## src/rtl/uart_pkg.sv

```systemverilog
// Shared UART definitions: frame FSM states, default widths and line idle level.
// Used by both the transmitter and the receiver FSMs.
package uart_pkg;

  localparam int DATA_WIDTH_DEF  = 8;
  localparam int PRESC_WIDTH_DEF = 6;

  // Level driven on the serial line when no frame is in flight.
  localparam logic LINE_IDLE = 1'b1;

  typedef enum logic [2:0] {
    IDLE   = 3'd0,
    START  = 3'd1,
    DATA   = 3'd2,
    PARITY = 3'd3,
    STOP   = 3'd4
  } uart_state_e;

endpackage : uart_pkg

```

## src/rtl/uart_tx_bit_timer.sv

```systemverilog
// Bit timer for the UART transmitter: an edge counter that wraps every
// Prescale clocks (0 treated as 1) and a bit counter advanced on each wrap.
module uart_tx_bit_timer #(
  parameter int PRESC_WIDTH = 6
) (
  input  logic                   clk,
  input  logic                   RST,
  input  logic                   i_en,
  input  logic                   i_bit_en,
  input  logic [PRESC_WIDTH-1:0] i_presc,
  output logic                   o_bit_done,
  output logic [3:0]             o_bit_cnt
);

  logic [PRESC_WIDTH-1:0] r_edge_cnt;
  logic [PRESC_WIDTH-1:0] w_last_edge;
  logic [3:0]             r_bit_cnt;

  // A prescale of 0 behaves like 1, so the last edge index is 0 in both cases.
  assign w_last_edge = (i_presc == '0) ? '0 : (i_presc - PRESC_WIDTH'(1));
  assign o_bit_done  = i_en && (r_edge_cnt == w_last_edge);
  assign o_bit_cnt   = r_bit_cnt;

  // Edge counter: runs while enabled, restarts at 0 after each bit period.
  always_ff @(posedge clk or negedge RST) begin
    if (!RST) begin
      r_edge_cnt <= '0;
    end else if (!i_en || o_bit_done) begin
      r_edge_cnt <= '0;
    end else begin
      r_edge_cnt <= r_edge_cnt + PRESC_WIDTH'(1);
    end
  end

  // Bit counter: held at 0 outside the data phase, counts completed data bits.
  always_ff @(posedge clk or negedge RST) begin
    if (!RST) begin
      r_bit_cnt <= '0;
    end else if (!i_bit_en) begin
      r_bit_cnt <= '0;
    end else if (o_bit_done) begin
      r_bit_cnt <= r_bit_cnt + 4'd1;
    end
  end

endmodule : uart_tx_bit_timer

```

## src/rtl/uart_tx.sv

```systemverilog
// UART transmitter: accepts a byte on a one-cycle strobe and sends it LSB-first
// as start bit, data bits, optional parity bit and one stop bit. TX_OUT and
// Busy are registered and take the value of the state being entered.
module uart_tx
  import uart_pkg::*;
#(
  parameter int DATA_WIDTH  = DATA_WIDTH_DEF,
  parameter int PRESC_WIDTH = PRESC_WIDTH_DEF
) (
  input  logic                   clk,
  input  logic                   RST,
  input  logic [DATA_WIDTH-1:0]  P_DATA,
  input  logic                   Data_Valid,
  input  logic                   PAR_EN,
  input  logic                   PAR_TYP,
  input  logic [PRESC_WIDTH-1:0] Prescale,
  output logic                   TX_OUT,
  output logic                   Busy
);

  localparam logic [3:0] LAST_BIT = 4'(DATA_WIDTH - 1);

  uart_state_e            r_state;
  uart_state_e            w_state_nxt;
  logic                   r_tx;
  logic                   w_tx_nxt;
  logic                   r_busy;
  logic                   w_busy_nxt;
  logic                   w_accept;
  logic                   w_shift;
  logic [DATA_WIDTH-1:0]  r_shreg;
  logic [DATA_WIDTH-1:0]  w_shreg_sh;
  logic                   r_par_bit;
  logic                   r_par_en;
  logic [PRESC_WIDTH-1:0] r_presc;
  logic                   w_bit_done;
  logic [3:0]             w_bit_cnt;

  // Parity bit for the frame: even parity yields XOR of data, odd inverts it.
  function automatic logic frame_parity(input logic [DATA_WIDTH-1:0] d,
                                        input logic                  odd);
    return (^d) ^ odd;
  endfunction

  assign w_shreg_sh = r_shreg >> 1;
  assign TX_OUT     = r_tx;
  assign Busy       = r_busy;

  uart_tx_bit_timer #(
    .PRESC_WIDTH (PRESC_WIDTH)
  ) u_bit_timer (
    .clk        (clk),
    .RST        (RST),
    .i_en       (r_state != IDLE),
    .i_bit_en   (r_state == DATA),
    .i_presc    (r_presc),
    .o_bit_done (w_bit_done),
    .o_bit_cnt  (w_bit_cnt)
  );

  // State register.
  always_ff @(posedge clk or negedge RST) begin
    if (!RST) begin
      r_state <= IDLE;
    end else begin
      r_state <= w_state_nxt;
    end
  end

  // Next state plus the line/busy values belonging to that next state.
  always_comb begin
    w_state_nxt = r_state;
    w_tx_nxt    = r_tx;
    w_busy_nxt  = r_busy;
    w_accept    = 1'b0;
    w_shift     = 1'b0;
    case (r_state)
      IDLE: begin
        w_tx_nxt   = LINE_IDLE;
        w_busy_nxt = 1'b0;
        if (Data_Valid) begin
          w_accept    = 1'b1;
          w_state_nxt = START;
          w_tx_nxt    = 1'b0;
          w_busy_nxt  = 1'b1;
        end
      end
      START: begin
        if (w_bit_done) begin
          w_state_nxt = DATA;
          w_tx_nxt    = r_shreg[0];
        end
      end
      DATA: begin
        if (w_bit_done) begin
          if (w_bit_cnt == LAST_BIT) begin
            if (r_par_en) begin
              w_state_nxt = PARITY;
              w_tx_nxt    = r_par_bit;
            end else begin
              w_state_nxt = STOP;
              w_tx_nxt    = LINE_IDLE;
            end
          end else begin
            w_shift  = 1'b1;
            w_tx_nxt = w_shreg_sh[0];
          end
        end
      end
      PARITY: begin
        if (w_bit_done) begin
          w_state_nxt = STOP;
          w_tx_nxt    = LINE_IDLE;
        end
      end
      STOP: begin
        if (w_bit_done) begin
          w_state_nxt = IDLE;
          w_tx_nxt    = LINE_IDLE;
          w_busy_nxt  = 1'b0;
        end
      end
      default: begin
        w_state_nxt = IDLE;
        w_tx_nxt    = LINE_IDLE;
        w_busy_nxt  = 1'b0;
      end
    endcase
  end

  // Registered serial line and busy flag.
  always_ff @(posedge clk or negedge RST) begin
    if (!RST) begin
      r_tx   <= LINE_IDLE;
      r_busy <= 1'b0;
    end else begin
      r_tx   <= w_tx_nxt;
      r_busy <= w_busy_nxt;
    end
  end

  // Frame settings latched on accept; the shift register drops one bit per data bit.
  always_ff @(posedge clk or negedge RST) begin
    if (!RST) begin
      r_shreg   <= '0;
      r_par_bit <= 1'b0;
      r_par_en  <= 1'b0;
      r_presc   <= '0;
    end else if (w_accept) begin
      r_shreg   <= P_DATA;
      r_par_bit <= frame_parity(P_DATA, PAR_TYP);
      r_par_en  <= PAR_EN;
      r_presc   <= Prescale;
    end else if (w_shift) begin
      r_shreg   <= w_shreg_sh;
    end
  end

endmodule : uart_tx

```

## config.mk

```make
export PLATFORM = asap7
export DESIGN_NAME = uart_tx
export DESIGN_NICKNAME = d
export VERILOG_FILES = /design/src/rtl/uart_pkg.sv /design/src/rtl/uart_tx_bit_timer.sv /design/src/rtl/uart_tx.sv
export SDC_FILE = /design/constraint.sdc
export NUM_CORES = 1
export LEC_CHECK = 0
export ABC_AREA = 1
export BUFFER_PORTS_ARGS = -buffer_cell BUFx2_ASAP7_75t_R
export CORE_ASPECT_RATIO = 1.2
export CORE_MARGIN = 1
export CORE_UTILIZATION = 50
export CORNER = WC
export CTS_BUF_LIST = BUFx4_ASAP7_75t_R
export DETAILED_ROUTE_END_ITERATION = 12
export PLACE_DENSITY = 0.79
export SYNTH_ARGS = -nofsm -noshare
export SYNTH_HDL_FRONTEND = slang
export SYNTH_SLANG_ARGS = --single-unit
```

## constraint.sdc

```tcl
# times in ps, capacitances in fF
create_clock -name clk -period 459 [get_ports clk]
set_input_delay 68.85 -clock clk [delete_from_list [all_inputs] [get_ports clk]]
set_output_delay 68.85 -clock clk [all_outputs]
set_load 5 [all_outputs]
```

Word-level counts from Yosys, hierarchy flattened. Index checks and enable logic that the tools add are counted.

Bits in registers: 31.

Muxes and demuxes: 28. Eq/ne operators: 13. $add $sub $neg: 3. Bitwise gates (word level): 2. Reductions and logical operators: 13.

Operators by type and width (count): two-way mux 3 bit (7); two-way mux 8 bit (2); case mux 3 bit (5 select lines) (1); two-way mux 1 bit (12); two-way mux 6 bit (2); two-way mux 4 bit (2); != test 2 x 1 -> 1 bit (second input constant) (4); parity 8 bit (1); adder 6 x 1 -> 6 bit (second input constant) (1); == test 3 x 2 -> 1 bit (second input constant) (2); == test 6 bit (1); zero test 6 bit (1); != test 2 bit (second input constant) (3); AND reduction 6 bit (1); subtractor 6 x 1 -> 6 bit (second input constant) (1); adder 4 x 1 -> 4 bit (second input constant) (1); == test 4 x 3 -> 1 bit (second input constant) (1); case mux 1 bit (4 select lines) (1); == test 3 x 1 -> 1 bit (second input constant) (1); == test 3 bit (second input constant) (1); zero test 3 bit (1); case mux 1 bit (3 select lines) (1); AND reduction 3 bit (1); nonzero test 3 bit (1); 9 further kinds (9).

Logic depth before layout (Yosys ltp). Gate-level depths: netlist (run 1).

Word-level depth: 8. Mapped depth: 10.

Hierarchy. A second synthesis (run 1) with hierarchy kept.

Cell total of the unflattened synthesis: 260. Area, all modules: 34.336 um^2.

Modules (own cells, without submodules): uart_tx (area each 20.674 um^2, seq. area each 7.961 um^2, instances 1, cells an instance 152); uart_tx_bit_timer (area each 13.661 um^2, seq. area each 3.791 um^2, instances 1, cells an instance 108).

Worst setup path after synthesis (run 1). Ideal clock, no wire load.

Path type: flip-flop to flip-flop. From: reg r_presc[1]. To: reg r_shreg[0]. Data arrival time: 462.8 ps. Cell stages (with the launch flop): 10. Period minus slack after synthesis: 499.8 ps. Path buffers: 0. Setup time: 37.0 ps. Slack: -40.8 ps. Cell sequence: DFFASRHQNx1 NAND2x2 NOR2x2 AOI21x1 XNOR2x2 NOR3x1 NAND3x2 OAI21x1 NAND2x1 NAND2x1.

Longest elaborated chain between the ends: 7.

RTL lines: start: declaration (RTL line uart_tx.sv:35) `logic [PRESC_WIDTH-1:0] r_presc;`; start signal: assignment (RTL line uart_tx.sv:153) `r_presc <= Prescale;`; subtractor 6 x 1 -> 6 bit or zero test 6 bit (tied branches) (RTL line uart_tx_bit_timer.sv:20) `assign w_last_edge = (i_presc == '0) ? '0 : (i_presc - PRESC_WIDTH'(1));`; two-way mux 6 bit (*) (RTL line uart_tx_bit_timer.sv:20); == test 6 bit (*) (RTL line uart_tx_bit_timer.sv:21) `assign o_bit_done = i_en && (r_edge_cnt == w_last_edge);`; logical AND 1 bit (*) (RTL line uart_tx_bit_timer.sv:21); two-way mux 1 bit (*) (RTL line uart_tx.sv:95) `if (w_bit_done) begin`; two-way mux 1 bit (*) (RTL line uart_tx.sv:77) `case (r_state)`; nonzero test 2 bit (no source line) (*); end signal: assignment (RTL line uart_tx.sv:155) `r_shreg <= w_shreg_sh;`; end: declaration (RTL line uart_tx.sv:31) `logic [DATA_WIDTH-1:0] r_shreg;`.

Every way passes the cells marked *; elsewhere a longest branch is shown, timed or not. A chain may end at the register's enable or synchronous reset.

Worst setup path in the final report (run 1).
From: reg r_presc[0]. To: reg r_shreg[5].

Same word-level chain as after synthesis.

==> metrics.txt, run 1 <==
# TYPE chip_impl_metric gauge
chip_impl_info{name="tritoncts",value="done"} 1
chip_impl_info{name="critical_path.endpoint",value="r_shreg[5]"} 1
chip_impl_metric{name="portion_of_the_clock_cycle_consumed_by_the_worst_path_in_the_final_layout",unit="%"} 106
chip_impl_metric{name="wl",unit="um"} 553
chip_impl_metric{name="grt_pass1_wl",unit="um"} 914
chip_impl_metric{name="cts_htree_levels",unit=""} 2
chip_impl_metric{name="synth-adder-area-share",unit="%"} 0
chip_impl_metric{name="die-area",unit="sq um"} 99.7
chip_impl_metric{name="max-vdd-ir-drop",unit="V"} 0.00291
chip_impl_metric{name="number_of_synthesized_register_bits",unit=""} 31
chip_impl_metric{name="grt_util_m4",unit="%"} 1.79
chip_impl_metric{name="vias_per_cell",unit=""} 5.88
chip_impl_metric{name="static-leakage-power",unit="uW"} 0.362
chip_impl_info{name="critical-path-slowest-cell",value="DFFASRHQNx1"} 1
chip_impl_metric{name="route.vias.total",unit=""} 2258
chip_impl_metric{name="timing.max_slew.rel_slack",unit="%"} 51.9
chip_impl_metric{name="arrival_time_of_data_at_the_critical_path_endpoint",unit="ps"} 535
chip_impl_metric{name="via_count_of_the_first_global_routing_pass",unit=""} 2198
chip_impl_metric{name="final.setup.worst_slack",unit="ps"} -26.4
chip_impl_metric{name="buffer_ports.inserted",unit=""} 20
chip_impl_metric{name="groute.layer.m2.usage",unit="%"} 13.2
chip_impl_metric{name="routedWlPerCell",unit="um"} 1.44
chip_impl_info{name="mostFrequentLayoutCells",value="35 x INVx1, 35 x NAND2x1, 34 x BUFx2"} 1
chip_impl_metric{name="synthCells",unit=""} 241
chip_impl_info{name="origin_of_the_worst_setup_path",value="r_presc[0]"} 1
chip_impl_metric{name="clock_tree.buffer_depth",unit=""} 2
chip_impl_metric{name="rows",unit=""} 32
chip_impl_info{name="status",value="complete, but fails checks"} 1
chip_impl_metric{name="max_capacitance_violation_total",unit=""} 0
chip_impl_metric{name="worst_path_required",unit="ps"} 508
chip_impl_metric{name="cts_hold_repair.buffers",unit=""} 0
chip_impl_metric{name="mappedNetlistArea",unit="sq um"} 31.8
chip_impl_info{name="largest_family_of_logic_cells_by_synthesized_area",value="simple AND/OR/NAND/NOR gates"} 1
chip_impl_info{name="hold_path.class",value="in -> async"} 1
chip_impl_metric{name="design.final.nets",unit=""} 338
chip_impl_metric{name="clock_pin_slew_on_the_worst_setup_and_hold_paths",unit="ps"} 30
chip_impl_metric{name="die_height",unit="um"} 10.7
chip_impl_metric{name="drt_pre_antenna_iters",unit=""} 3
chip_impl_metric{name="grt_max_degree",unit=""} 19
chip_impl_metric{name="yosys.area_share.simple",unit="%"} 30.0
chip_impl_metric{name="worstMarginPinSlew",unit="ps"} 154
chip_impl_info{name="timing_worst_setup_path_type",value="reg -> reg"} 1
chip_impl_metric{name="core_area",unit="sq um"} 62.5
chip_impl_metric{name="report.final.setup_viol",unit=""} 22
chip_impl_metric{name="drive_gt1_share",unit="%"} 32.8
chip_impl_metric{name="timing_max_transition_violations_final",unit=""} 0
chip_impl_metric{name="maxClockFrequency",unit="MHz"} 2060
chip_impl_metric{name="place_worst_setup_slack",unit="ps"} -34.5
chip_impl_info{name="worst_setup_path_end_kind",value="flop"} 1
chip_impl_metric{name="reg2reg_slack",unit="ps"} -26
chip_impl_metric{name="wire_length_the_detailed_router_placed_on_m2",unit="um"} 181
chip_impl_metric{name="r2r.worst_path.cells",unit=""} 11
chip_impl_metric{name="timing.critical_path.slowest_cell_delay",unit="ps"} 111
chip_impl_metric{name="post_synthesis_area_per_instance",unit="sq um"} 0.132
chip_impl_metric{name="antenna_left",unit=""} 0
chip_impl_info{name="critical_path_cell_by_cell",value="BUFx3, XOR2x2, AOI21x1, XOR2x2, NOR2x2, NAND2x2, NOR3x1, AOI21x1, BUFx6f, NAND2x1, NAND2x1"} 1
chip_impl_metric{name="synthDistinctLibCells",unit=""} 23
chip_impl_metric{name="route.m4.wl",unit="um"} 37
chip_impl_metric{name="grt.m3_usage",unit="%"} 17.3
chip_impl_metric{name="grt-ovfl-total",unit=""} 0
chip_impl_metric{name="cts-buffers-inserted",unit=""} 5
chip_impl_info{name="root_buffer",value="BUFx4"} 1
chip_impl_metric{name="hold_viol",unit=""} 0
chip_impl_metric{name="synth_compound_area_share",unit="%"} 15.8
chip_impl_metric{name="synthXorXnorAreaFrac",unit="%"} 11.1
chip_impl_metric{name="finalWorstPathRequiredPeriod",unit="ps"} 485
chip_impl_metric{name="insertedDiodeCount",unit=""} 0
chip_impl_metric{name="timing.hold.ws",unit="ps"} 3.21
chip_impl_metric{name="layout.core_utilization",unit="%"} 63.6
chip_impl_metric{name="dr.first_iter.drc_count",unit=""} 16
chip_impl_metric{name="clock_latency_of_the_later_clocked_register_in_the_worst_skew_pair",unit="ps"} 77
chip_impl_metric{name="routed-wl-m3",unit="um"} 318
chip_impl_metric{name="cts_sinks",unit=""} 31
chip_impl_metric{name="power_per_unit_of_standard_cell_area",unit="nW/um^2"} 12100
chip_impl_metric{name="critical_path_depth",unit=""} 11
chip_impl_metric{name="area_growth",unit="%"} 24.8
chip_impl_metric{name="place_congestion",unit=""} 0.569
chip_impl_info{name="violations",value="negative setup slack"} 1
chip_impl_metric{name="crit_fanout",unit=""} 7
chip_impl_metric{name="io_count",unit=""} 21
chip_impl_info{name="critical_path.reg2reg.startpoint",value="r_presc[0]"} 1
chip_impl_metric{name="initial_cell_density_of_the_core",unit="%"} 50.9
chip_impl_metric{name="place.detailed.hpwl",unit="um"} 453
chip_impl_metric{name="die_w",unit="um"} 9.28
chip_impl_metric{name="fin_skew",unit="ps"} 4.73
chip_impl_metric{name="global_route_usage_over_all_layers",unit="%"} 7.13
chip_impl_info{name="worst_r2r_endpoint",value="r_shreg[5]"} 1
chip_impl_metric{name="drc",unit=""} 0
chip_impl_info{name="grt-busiest-layer",value="M3"} 1
chip_impl_metric{name="yosysWarningCount",unit=""} 1
chip_impl_info{name="startpoint_class",value="flop"} 1
chip_impl_info{name="unrepaired_setup_endpoints_after_global_routing",value="true"} 1
chip_impl_metric{name="worstPathBufferInverterCount",unit=""} 2
chip_impl_metric{name="synth_sequential_area_ratio",unit="%"} 36.9
chip_impl_info{name="cell_type_group_with_the_largest_total_delay_on_the_critical_path",value="XOR/XNOR gates"} 1
what timing repair did:
action | 4_1_cts | 5_1_grt
hold endpoints to repair | 0 | 0
pin swaps | 14 | 8
cloned | 0 | 0
endpoints found under the setup margin | 23 | 23
resized for setup | 7 | 3
setup buffers | 1 | 4
cells by family (layout without fill, tap and decap cells):
group | count (synthesis) | count (layout)
AOI/OAI and AO/OA | 50 | 50
xor gates and xnor gates | 22 | 22
buffers and inverters | 41 | 90
DFF | 31 | 31
other | 1 | 31
and+or+nand+nor | 96 | 96
state kept, by name, indices dropped and copies added (netlist names):
name                    flops
Busy                        1
TX_OUT                      1
r_par_bit                   1
r_par_en                    1
r_presc                     6
r_shreg                     8
r_state                     3
u_bit_timer.o_bit_cnt       4
u_bit_timer.r_edge_cnt      6
layout make-up:
class	count	area [sq um]
tie	31	1.36
multi-input combinational	168	18.7
timing repair buffer	45	3.62
clock inverter	1	0.0583
clock buffer	7	0.714
inverter	37	1.65
fill	341	22.8
sequential	31	11.8
tap	64	1.87
cell usage after synthesis (all sizes together):
master | n | area [sq um]
INV | 37 | 1.63
XNOR2 | 2 | 0.321
AO21 | 26 | 2.27
OA211 | 1 | 0.117
NAND2 | 42 | 3.85
AOI21 | 8 | 0.933
OAI21 | 13 | 1.52
NOR2 | 14 | 1.40
OR3 | 2 | 0.175
DFFASRHQN | 31 | 11.8
AND3 | 21 | 1.85
NOR3 | 5 | 0.802
NAND3 | 4 | 0.773
OA21 | 2 | 0.204
BUF | 4 | 0.292
XOR2 | 20 | 3.21
AND2 | 8 | 0.700
TIEHI | 1 | 0.0437
report_power, final:
| part | total [uW] | internal, uW | leakage (uW) | switching (uW) |
|---|---|---|---|---|
| Sequential | 108 | 88.5 | 0.0656 | 19.0 |
| Combinational | 333 | 149 | 0.284 | 184 |
| Clock | 41.8 | 21.8 | 0.0123 | 20.0 |
| Total | 482 | 259 | 0.362 | 223 |
layer usage:
| layer | share of wire, % | up-vias |
|---|---|---|
| M5 | 2.9 | 0 |
| M1 | - | 886 |
| M6 | 0 | 0 |
| M2 | 33 | 1246 |
| M3 | 58 | 103 |
| M4 | 6.7 | 23 |
| M7 | 0 | - |
per-stage QoR:
stage                     std cells  total power (uW)  area (sq um)  TNS, ps
after CTS                       380               478          39.3     -438
after floorplan                 271               382          33.6     -267
after detailed placement        371               432          38.2     -425
final                           384               482          39.7     -326
after global placement          371               427          38.2     -294
after global routing            384               500          39.7     -600
worst min-delay path by stage:
stage                             start                         to  slack, ps  cells after the start
2_1_floorplan                       RST                     TX_OUT         26                      0
3_3_place_gp                 r_shreg[7]                 r_shreg[7]         85                      1
3_5_place_dp   u_bit_timer.o_bit_cnt[1]   u_bit_timer.o_bit_cnt[1]         86                      1
4_1_cts                             RST  u_bit_timer.r_edge_cnt[2]          5                      1
5_1_grt                             RST  u_bit_timer.r_edge_cnt[2]          4                      1
6_report                            RST  u_bit_timer.r_edge_cnt[2]          3                      1
(Power assumes the default switching activity.)
==> run 2: changes to the inputs <==
--- a/config.mk
+++ b/config.mk
@@ -7,7 +7,7 @@
 export LEC_CHECK = 0
 export ABC_AREA = 1
 export BUFFER_PORTS_ARGS = -buffer_cell BUFx2_ASAP7_75t_R
-export CORE_ASPECT_RATIO = 1.2
+export CORE_ASPECT_RATIO = 0.6
 export CORE_MARGIN = 1
 export CORE_UTILIZATION = 50
 export CORNER = WC
==> run 2 against run 1 <==
  * The run ends with negative hold slack, negative setup slack unresolved
  * Combinational power up 7.2%
  * Critical endpoint is now r_shreg[2]
  * Largest power group unchanged
  * Highest routed layer unchanged
  * Hold slack worse by 3.8 ps
  * Total power up 4.6%
  * Largest cell class unchanged
  * Critical path type unchanged
==> metrics.txt, run 2 (same netlist as run 1, synthesis figures left out) <==
# TYPE chip_impl_metric gauge
chip_impl_info{name="status",value="complete, but fails checks"} 1
chip_impl_info{name="violations",value="negative hold slack, negative setup slack"} 1
chip_impl_info{name="cell_type_group_with_the_largest_total_delay_on_the_critical_path",value="buffers and inverters"} 1
chip_impl_metric{name="fin_skew",unit="ps"} 5.64
chip_impl_metric{name="clock_pin_slew_on_the_worst_setup_and_hold_paths",unit="ps"} 33
chip_impl_info{name="most_frequent_standard_cell_in_the_layout_excluding_fill_and_tap_cells",value="BUFx2"} 1
chip_impl_metric{name="wire_length_the_detailed_router_placed_on_m2",unit="um"} 259
chip_impl_metric{name="timing_max_transition_violations_final",unit=""} 0
chip_impl_info{name="startpoint_class",value="flop"} 1
chip_impl_metric{name="cts_sinks",unit=""} 31
chip_impl_info{name="root_buffer",value="BUFx4"} 1
chip_impl_metric{name="place.detailed.hpwl",unit="um"} 454
chip_impl_metric{name="die-area",unit="sq um"} 101
chip_impl_metric{name="worstPathBufferInverterCount",unit=""} 4
chip_impl_metric{name="worstMarginPinSlew",unit="ps"} 129
chip_impl_metric{name="wl",unit="um"} 583
chip_impl_info{name="path_common_cell",value="NAND2x1"} 1
chip_impl_metric{name="reg2reg_slack",unit="ps"} -49
chip_impl_metric{name="maxClockFrequency",unit="MHz"} 1970
chip_impl_metric{name="r2r.worst_path.cells",unit=""} 12
chip_impl_metric{name="die_height",unit="um"} 8.18
chip_impl_metric{name="drt_pre_antenna_iters",unit=""} 3
chip_impl_info{name="critical_path_cell_by_cell",value="BUFx2, XOR2x2, INVx2, BUFx3, OAI21x1, NAND2x1, NAND3x2, NOR3x1, AOI21x1, BUFx6f, NAND2x1, NAND2x1"} 1
chip_impl_metric{name="antenna_left",unit=""} 0
chip_impl_metric{name="final.setup.worst_slack",unit="ps"} -48.9
chip_impl_metric{name="die_w",unit="um"} 12.3
chip_impl_metric{name="clock_latency_of_the_later_clocked_register_in_the_worst_skew_pair",unit="ps"} 80
chip_impl_metric{name="sequentialPowerShare",unit="%"} 21.3
chip_impl_metric{name="max_capacitance_violation_total",unit=""} 0
chip_impl_info{name="worst_r2r_endpoint",value="r_shreg[2]"} 1
chip_impl_metric{name="cts_htree_levels",unit=""} 2
chip_impl_metric{name="buffer_ports.inserted",unit=""} 20
chip_impl_info{name="largestRegisters",value="r_shreg (8), r_presc (6), u_bit_timer.r_edge_cnt (6)"} 1
chip_impl_info{name="worst_setup_path_end_kind",value="flop"} 1
chip_impl_metric{name="core_area",unit="sq um"} 60.9
chip_impl_metric{name="crit_fanout",unit=""} 7
chip_impl_metric{name="portion_of_the_clock_cycle_consumed_by_the_worst_path_in_the_final_layout",unit="%"} 111
chip_impl_info{name="highest-signal-layer",value="M5"} 1
chip_impl_metric{name="routed-wl-m3",unit="um"} 251
chip_impl_metric{name="power_per_unit_of_standard_cell_area",unit="nW/um^2"} 12600
chip_impl_metric{name="fillerInstances",unit=""} 334
chip_impl_info{name="largest-register",value="r_shreg"} 1
chip_impl_metric{name="largest_register_ffs",unit=""} 8
chip_impl_metric{name="rows",unit=""} 22
chip_impl_metric{name="p_clk_share",unit="%"} 8.0
chip_impl_metric{name="area_growth",unit="%"} 25.5
chip_impl_metric{name="via_count_of_the_first_global_routing_pass",unit=""} 2191
chip_impl_metric{name="initial_cell_density_of_the_core",unit="%"} 52.2
chip_impl_info{name="unrepaired_setup_endpoints_after_global_routing",value="true"} 1
chip_impl_metric{name="report.final.setup_viol",unit=""} 23
chip_impl_metric{name="post-layout-total-power",unit="uW"} 505
chip_impl_metric{name="place_congestion",unit=""} 0.545
chip_impl_info{name="critical-path-slowest-cell",value="DFFASRHQNx1"} 1
chip_impl_metric{name="cts-buffers-inserted",unit=""} 5
chip_impl_metric{name="cts_hold_repair.buffers",unit=""} 0
chip_impl_metric{name="totalNegativeSetupSlack",unit="ps"} -831
chip_impl_metric{name="grt_pass1_wl",unit="um"} 1000
chip_impl_metric{name="grt_max_degree",unit=""} 19
chip_impl_metric{name="grt-ovfl-total",unit=""} 0
chip_impl_metric{name="static-leakage-power",unit="uW"} 0.375
chip_impl_info{name="tritoncts",value="done"} 1
chip_impl_metric{name="p_sw_share",unit="%"} 46.0
chip_impl_info{name="critical_path.reg2reg.startpoint",value="r_presc[2]"} 1
chip_impl_metric{name="clock_tree.buffer_depth",unit=""} 2
chip_impl_metric{name="multi_input_comb_area",unit="sq um"} 18.7
chip_impl_metric{name="insertedDiodeCount",unit=""} 0
chip_impl_metric{name="arrival_time_of_data_at_the_critical_path_endpoint",unit="ps"} 560
chip_impl_info{name="mostFrequentLayoutCells",value="42 x BUFx2, 35 x INVx1, 34 x NAND2x1"} 1
chip_impl_metric{name="power.internal",unit="uW"} 272
chip_impl_metric{name="switching_power",unit="uW"} 232
chip_impl_metric{name="routedWlPerCell",unit="um"} 1.56
chip_impl_metric{name="layout.core_utilization",unit="%"} 65.6
chip_impl_metric{name="design.final.nets",unit=""} 348
chip_impl_metric{name="vias_per_cell",unit=""} 6.08
chip_impl_metric{name="drc",unit=""} 0
chip_impl_metric{name="area.sequential",unit="sq um"} 11.8
chip_impl_metric{name="drive_gt1_share",unit="%"} 34.8
chip_impl_metric{name="timing.hold.ws",unit="ps"} -0.598
chip_impl_metric{name="io_count",unit=""} 21
chip_impl_metric{name="route.vias.total",unit=""} 2274
chip_impl_metric{name="route.m4.wl",unit="um"} 56
chip_impl_metric{name="max-vdd-ir-drop",unit="V"} 0.00629
chip_impl_metric{name="hold_viol",unit=""} 3
chip_impl_metric{name="dr.first_iter.drc_count",unit=""} 57
chip_impl_metric{name="finalWorstPathRequiredPeriod",unit="ps"} 508
chip_impl_info{name="timing_worst_setup_path_type",value="reg -> reg"} 1
chip_impl_metric{name="timing.max_slew.rel_slack",unit="%"} 59.7
chip_impl_metric{name="worst_path_required",unit="ps"} 511
chip_impl_info{name="hold_path.class",value="in -> async"} 1
chip_impl_metric{name="combPwrFrac",unit="%"} 70.7
chip_impl_metric{name="timing.critical_path.slowest_cell_delay",unit="ps"} 119
chip_impl_metric{name="global_route_usage_over_all_layers",unit="%"} 7.80
-- run 2: cell types whose count changed in the layout (fill, tap and decap cells not counted) --
cell     change
AND2x2       +1
AND2x4       -1
AO21x1       +1
AO21x2       -1
BUFx2        +8
BUFx4        -2
BUFx6f       +2
INVx2        +1
INVx4        +1
NAND2x1      -1
NAND2x2      +1
-- run 2: cell type report --
type | count | share of cell area, %
multi-input combinational | 168 | 46.8
tie | 31 | 3.39
clock inverter | 3 | 0.511
tap | 44 | 3.21
inverter | 37 | 4.12
clock buffer | 5 | 1.28
sequential | 31 | 29.4
timing repair buffer | 55 | 11.2
-- run 2: repair_timing --
item / 4_1_cts / 5_1_grt
resized for setup: 6 / 4
pin swaps: 22 / 8
endpoints found under the setup margin: 23 / 23
setup buffers: 3 / 0
cloned: 0 / 0
-- run 2: how the worst max path moves through the flow --
stage / to / cells past startpoint / slack (ps) / startpoint
final: r_shreg[2] / 12 / -49 / r_presc[2]
after global routing: r_shreg[7] / 12 / -67 / r_presc[0]
after CTS: r_shreg[2] / 12 / -49 / r_presc[0]
after detailed placement: r_shreg[2] / 9 / -52 / r_presc[0]
after global placement: r_shreg[4] / 9 / -45 / r_presc[1]
after floorplan: r_shreg[0] / 9 / -37 / r_presc[1]
-- run 2: layer usage --
| metal | GRT usage [%] | vias up |
|---|---|---|
| M2 | 19.9 | 1236 |
| M6 | 0 | 0 |
| M7 | 0 | - |
| M5 | 2.36 | 0 |
| M3 | 13.3 | 117 |
| M4 | 2.92 | 15 |
| M1 | - | 906 |
-- run 2: worst register-to-register path: cells and delay by family, from the launching register on --
family	cells	stage delay [ps]
xor+xnor	1	59
flops	1	119
buf+inv	4	130
compound gates	2	46
simple gates	5	127
-- run 2: through the flow --
stage	worst slack (ps)	std cells	cell area, sq um
final	-48.9	374	40.0
after detailed placement	-52.2	363	38.6
after floorplan	-36.8	271	33.6
after global routing	-66.9	374	40.0
after CTS	-49.0	374	39.8
after global placement	-45.0	363	38.6
-- run 2: power groups by stage --
stage | clock network, uW | logic [uW] | registers, uW
global route | 42.5 | 374 | 109
global placement | 0 | 340 | 108
CTS | 40.9 | 355 | 107
floorplan | 0 | 273 | 109
detailed placement | 0 | 344 | 109
finish | 40.2 | 357 | 107
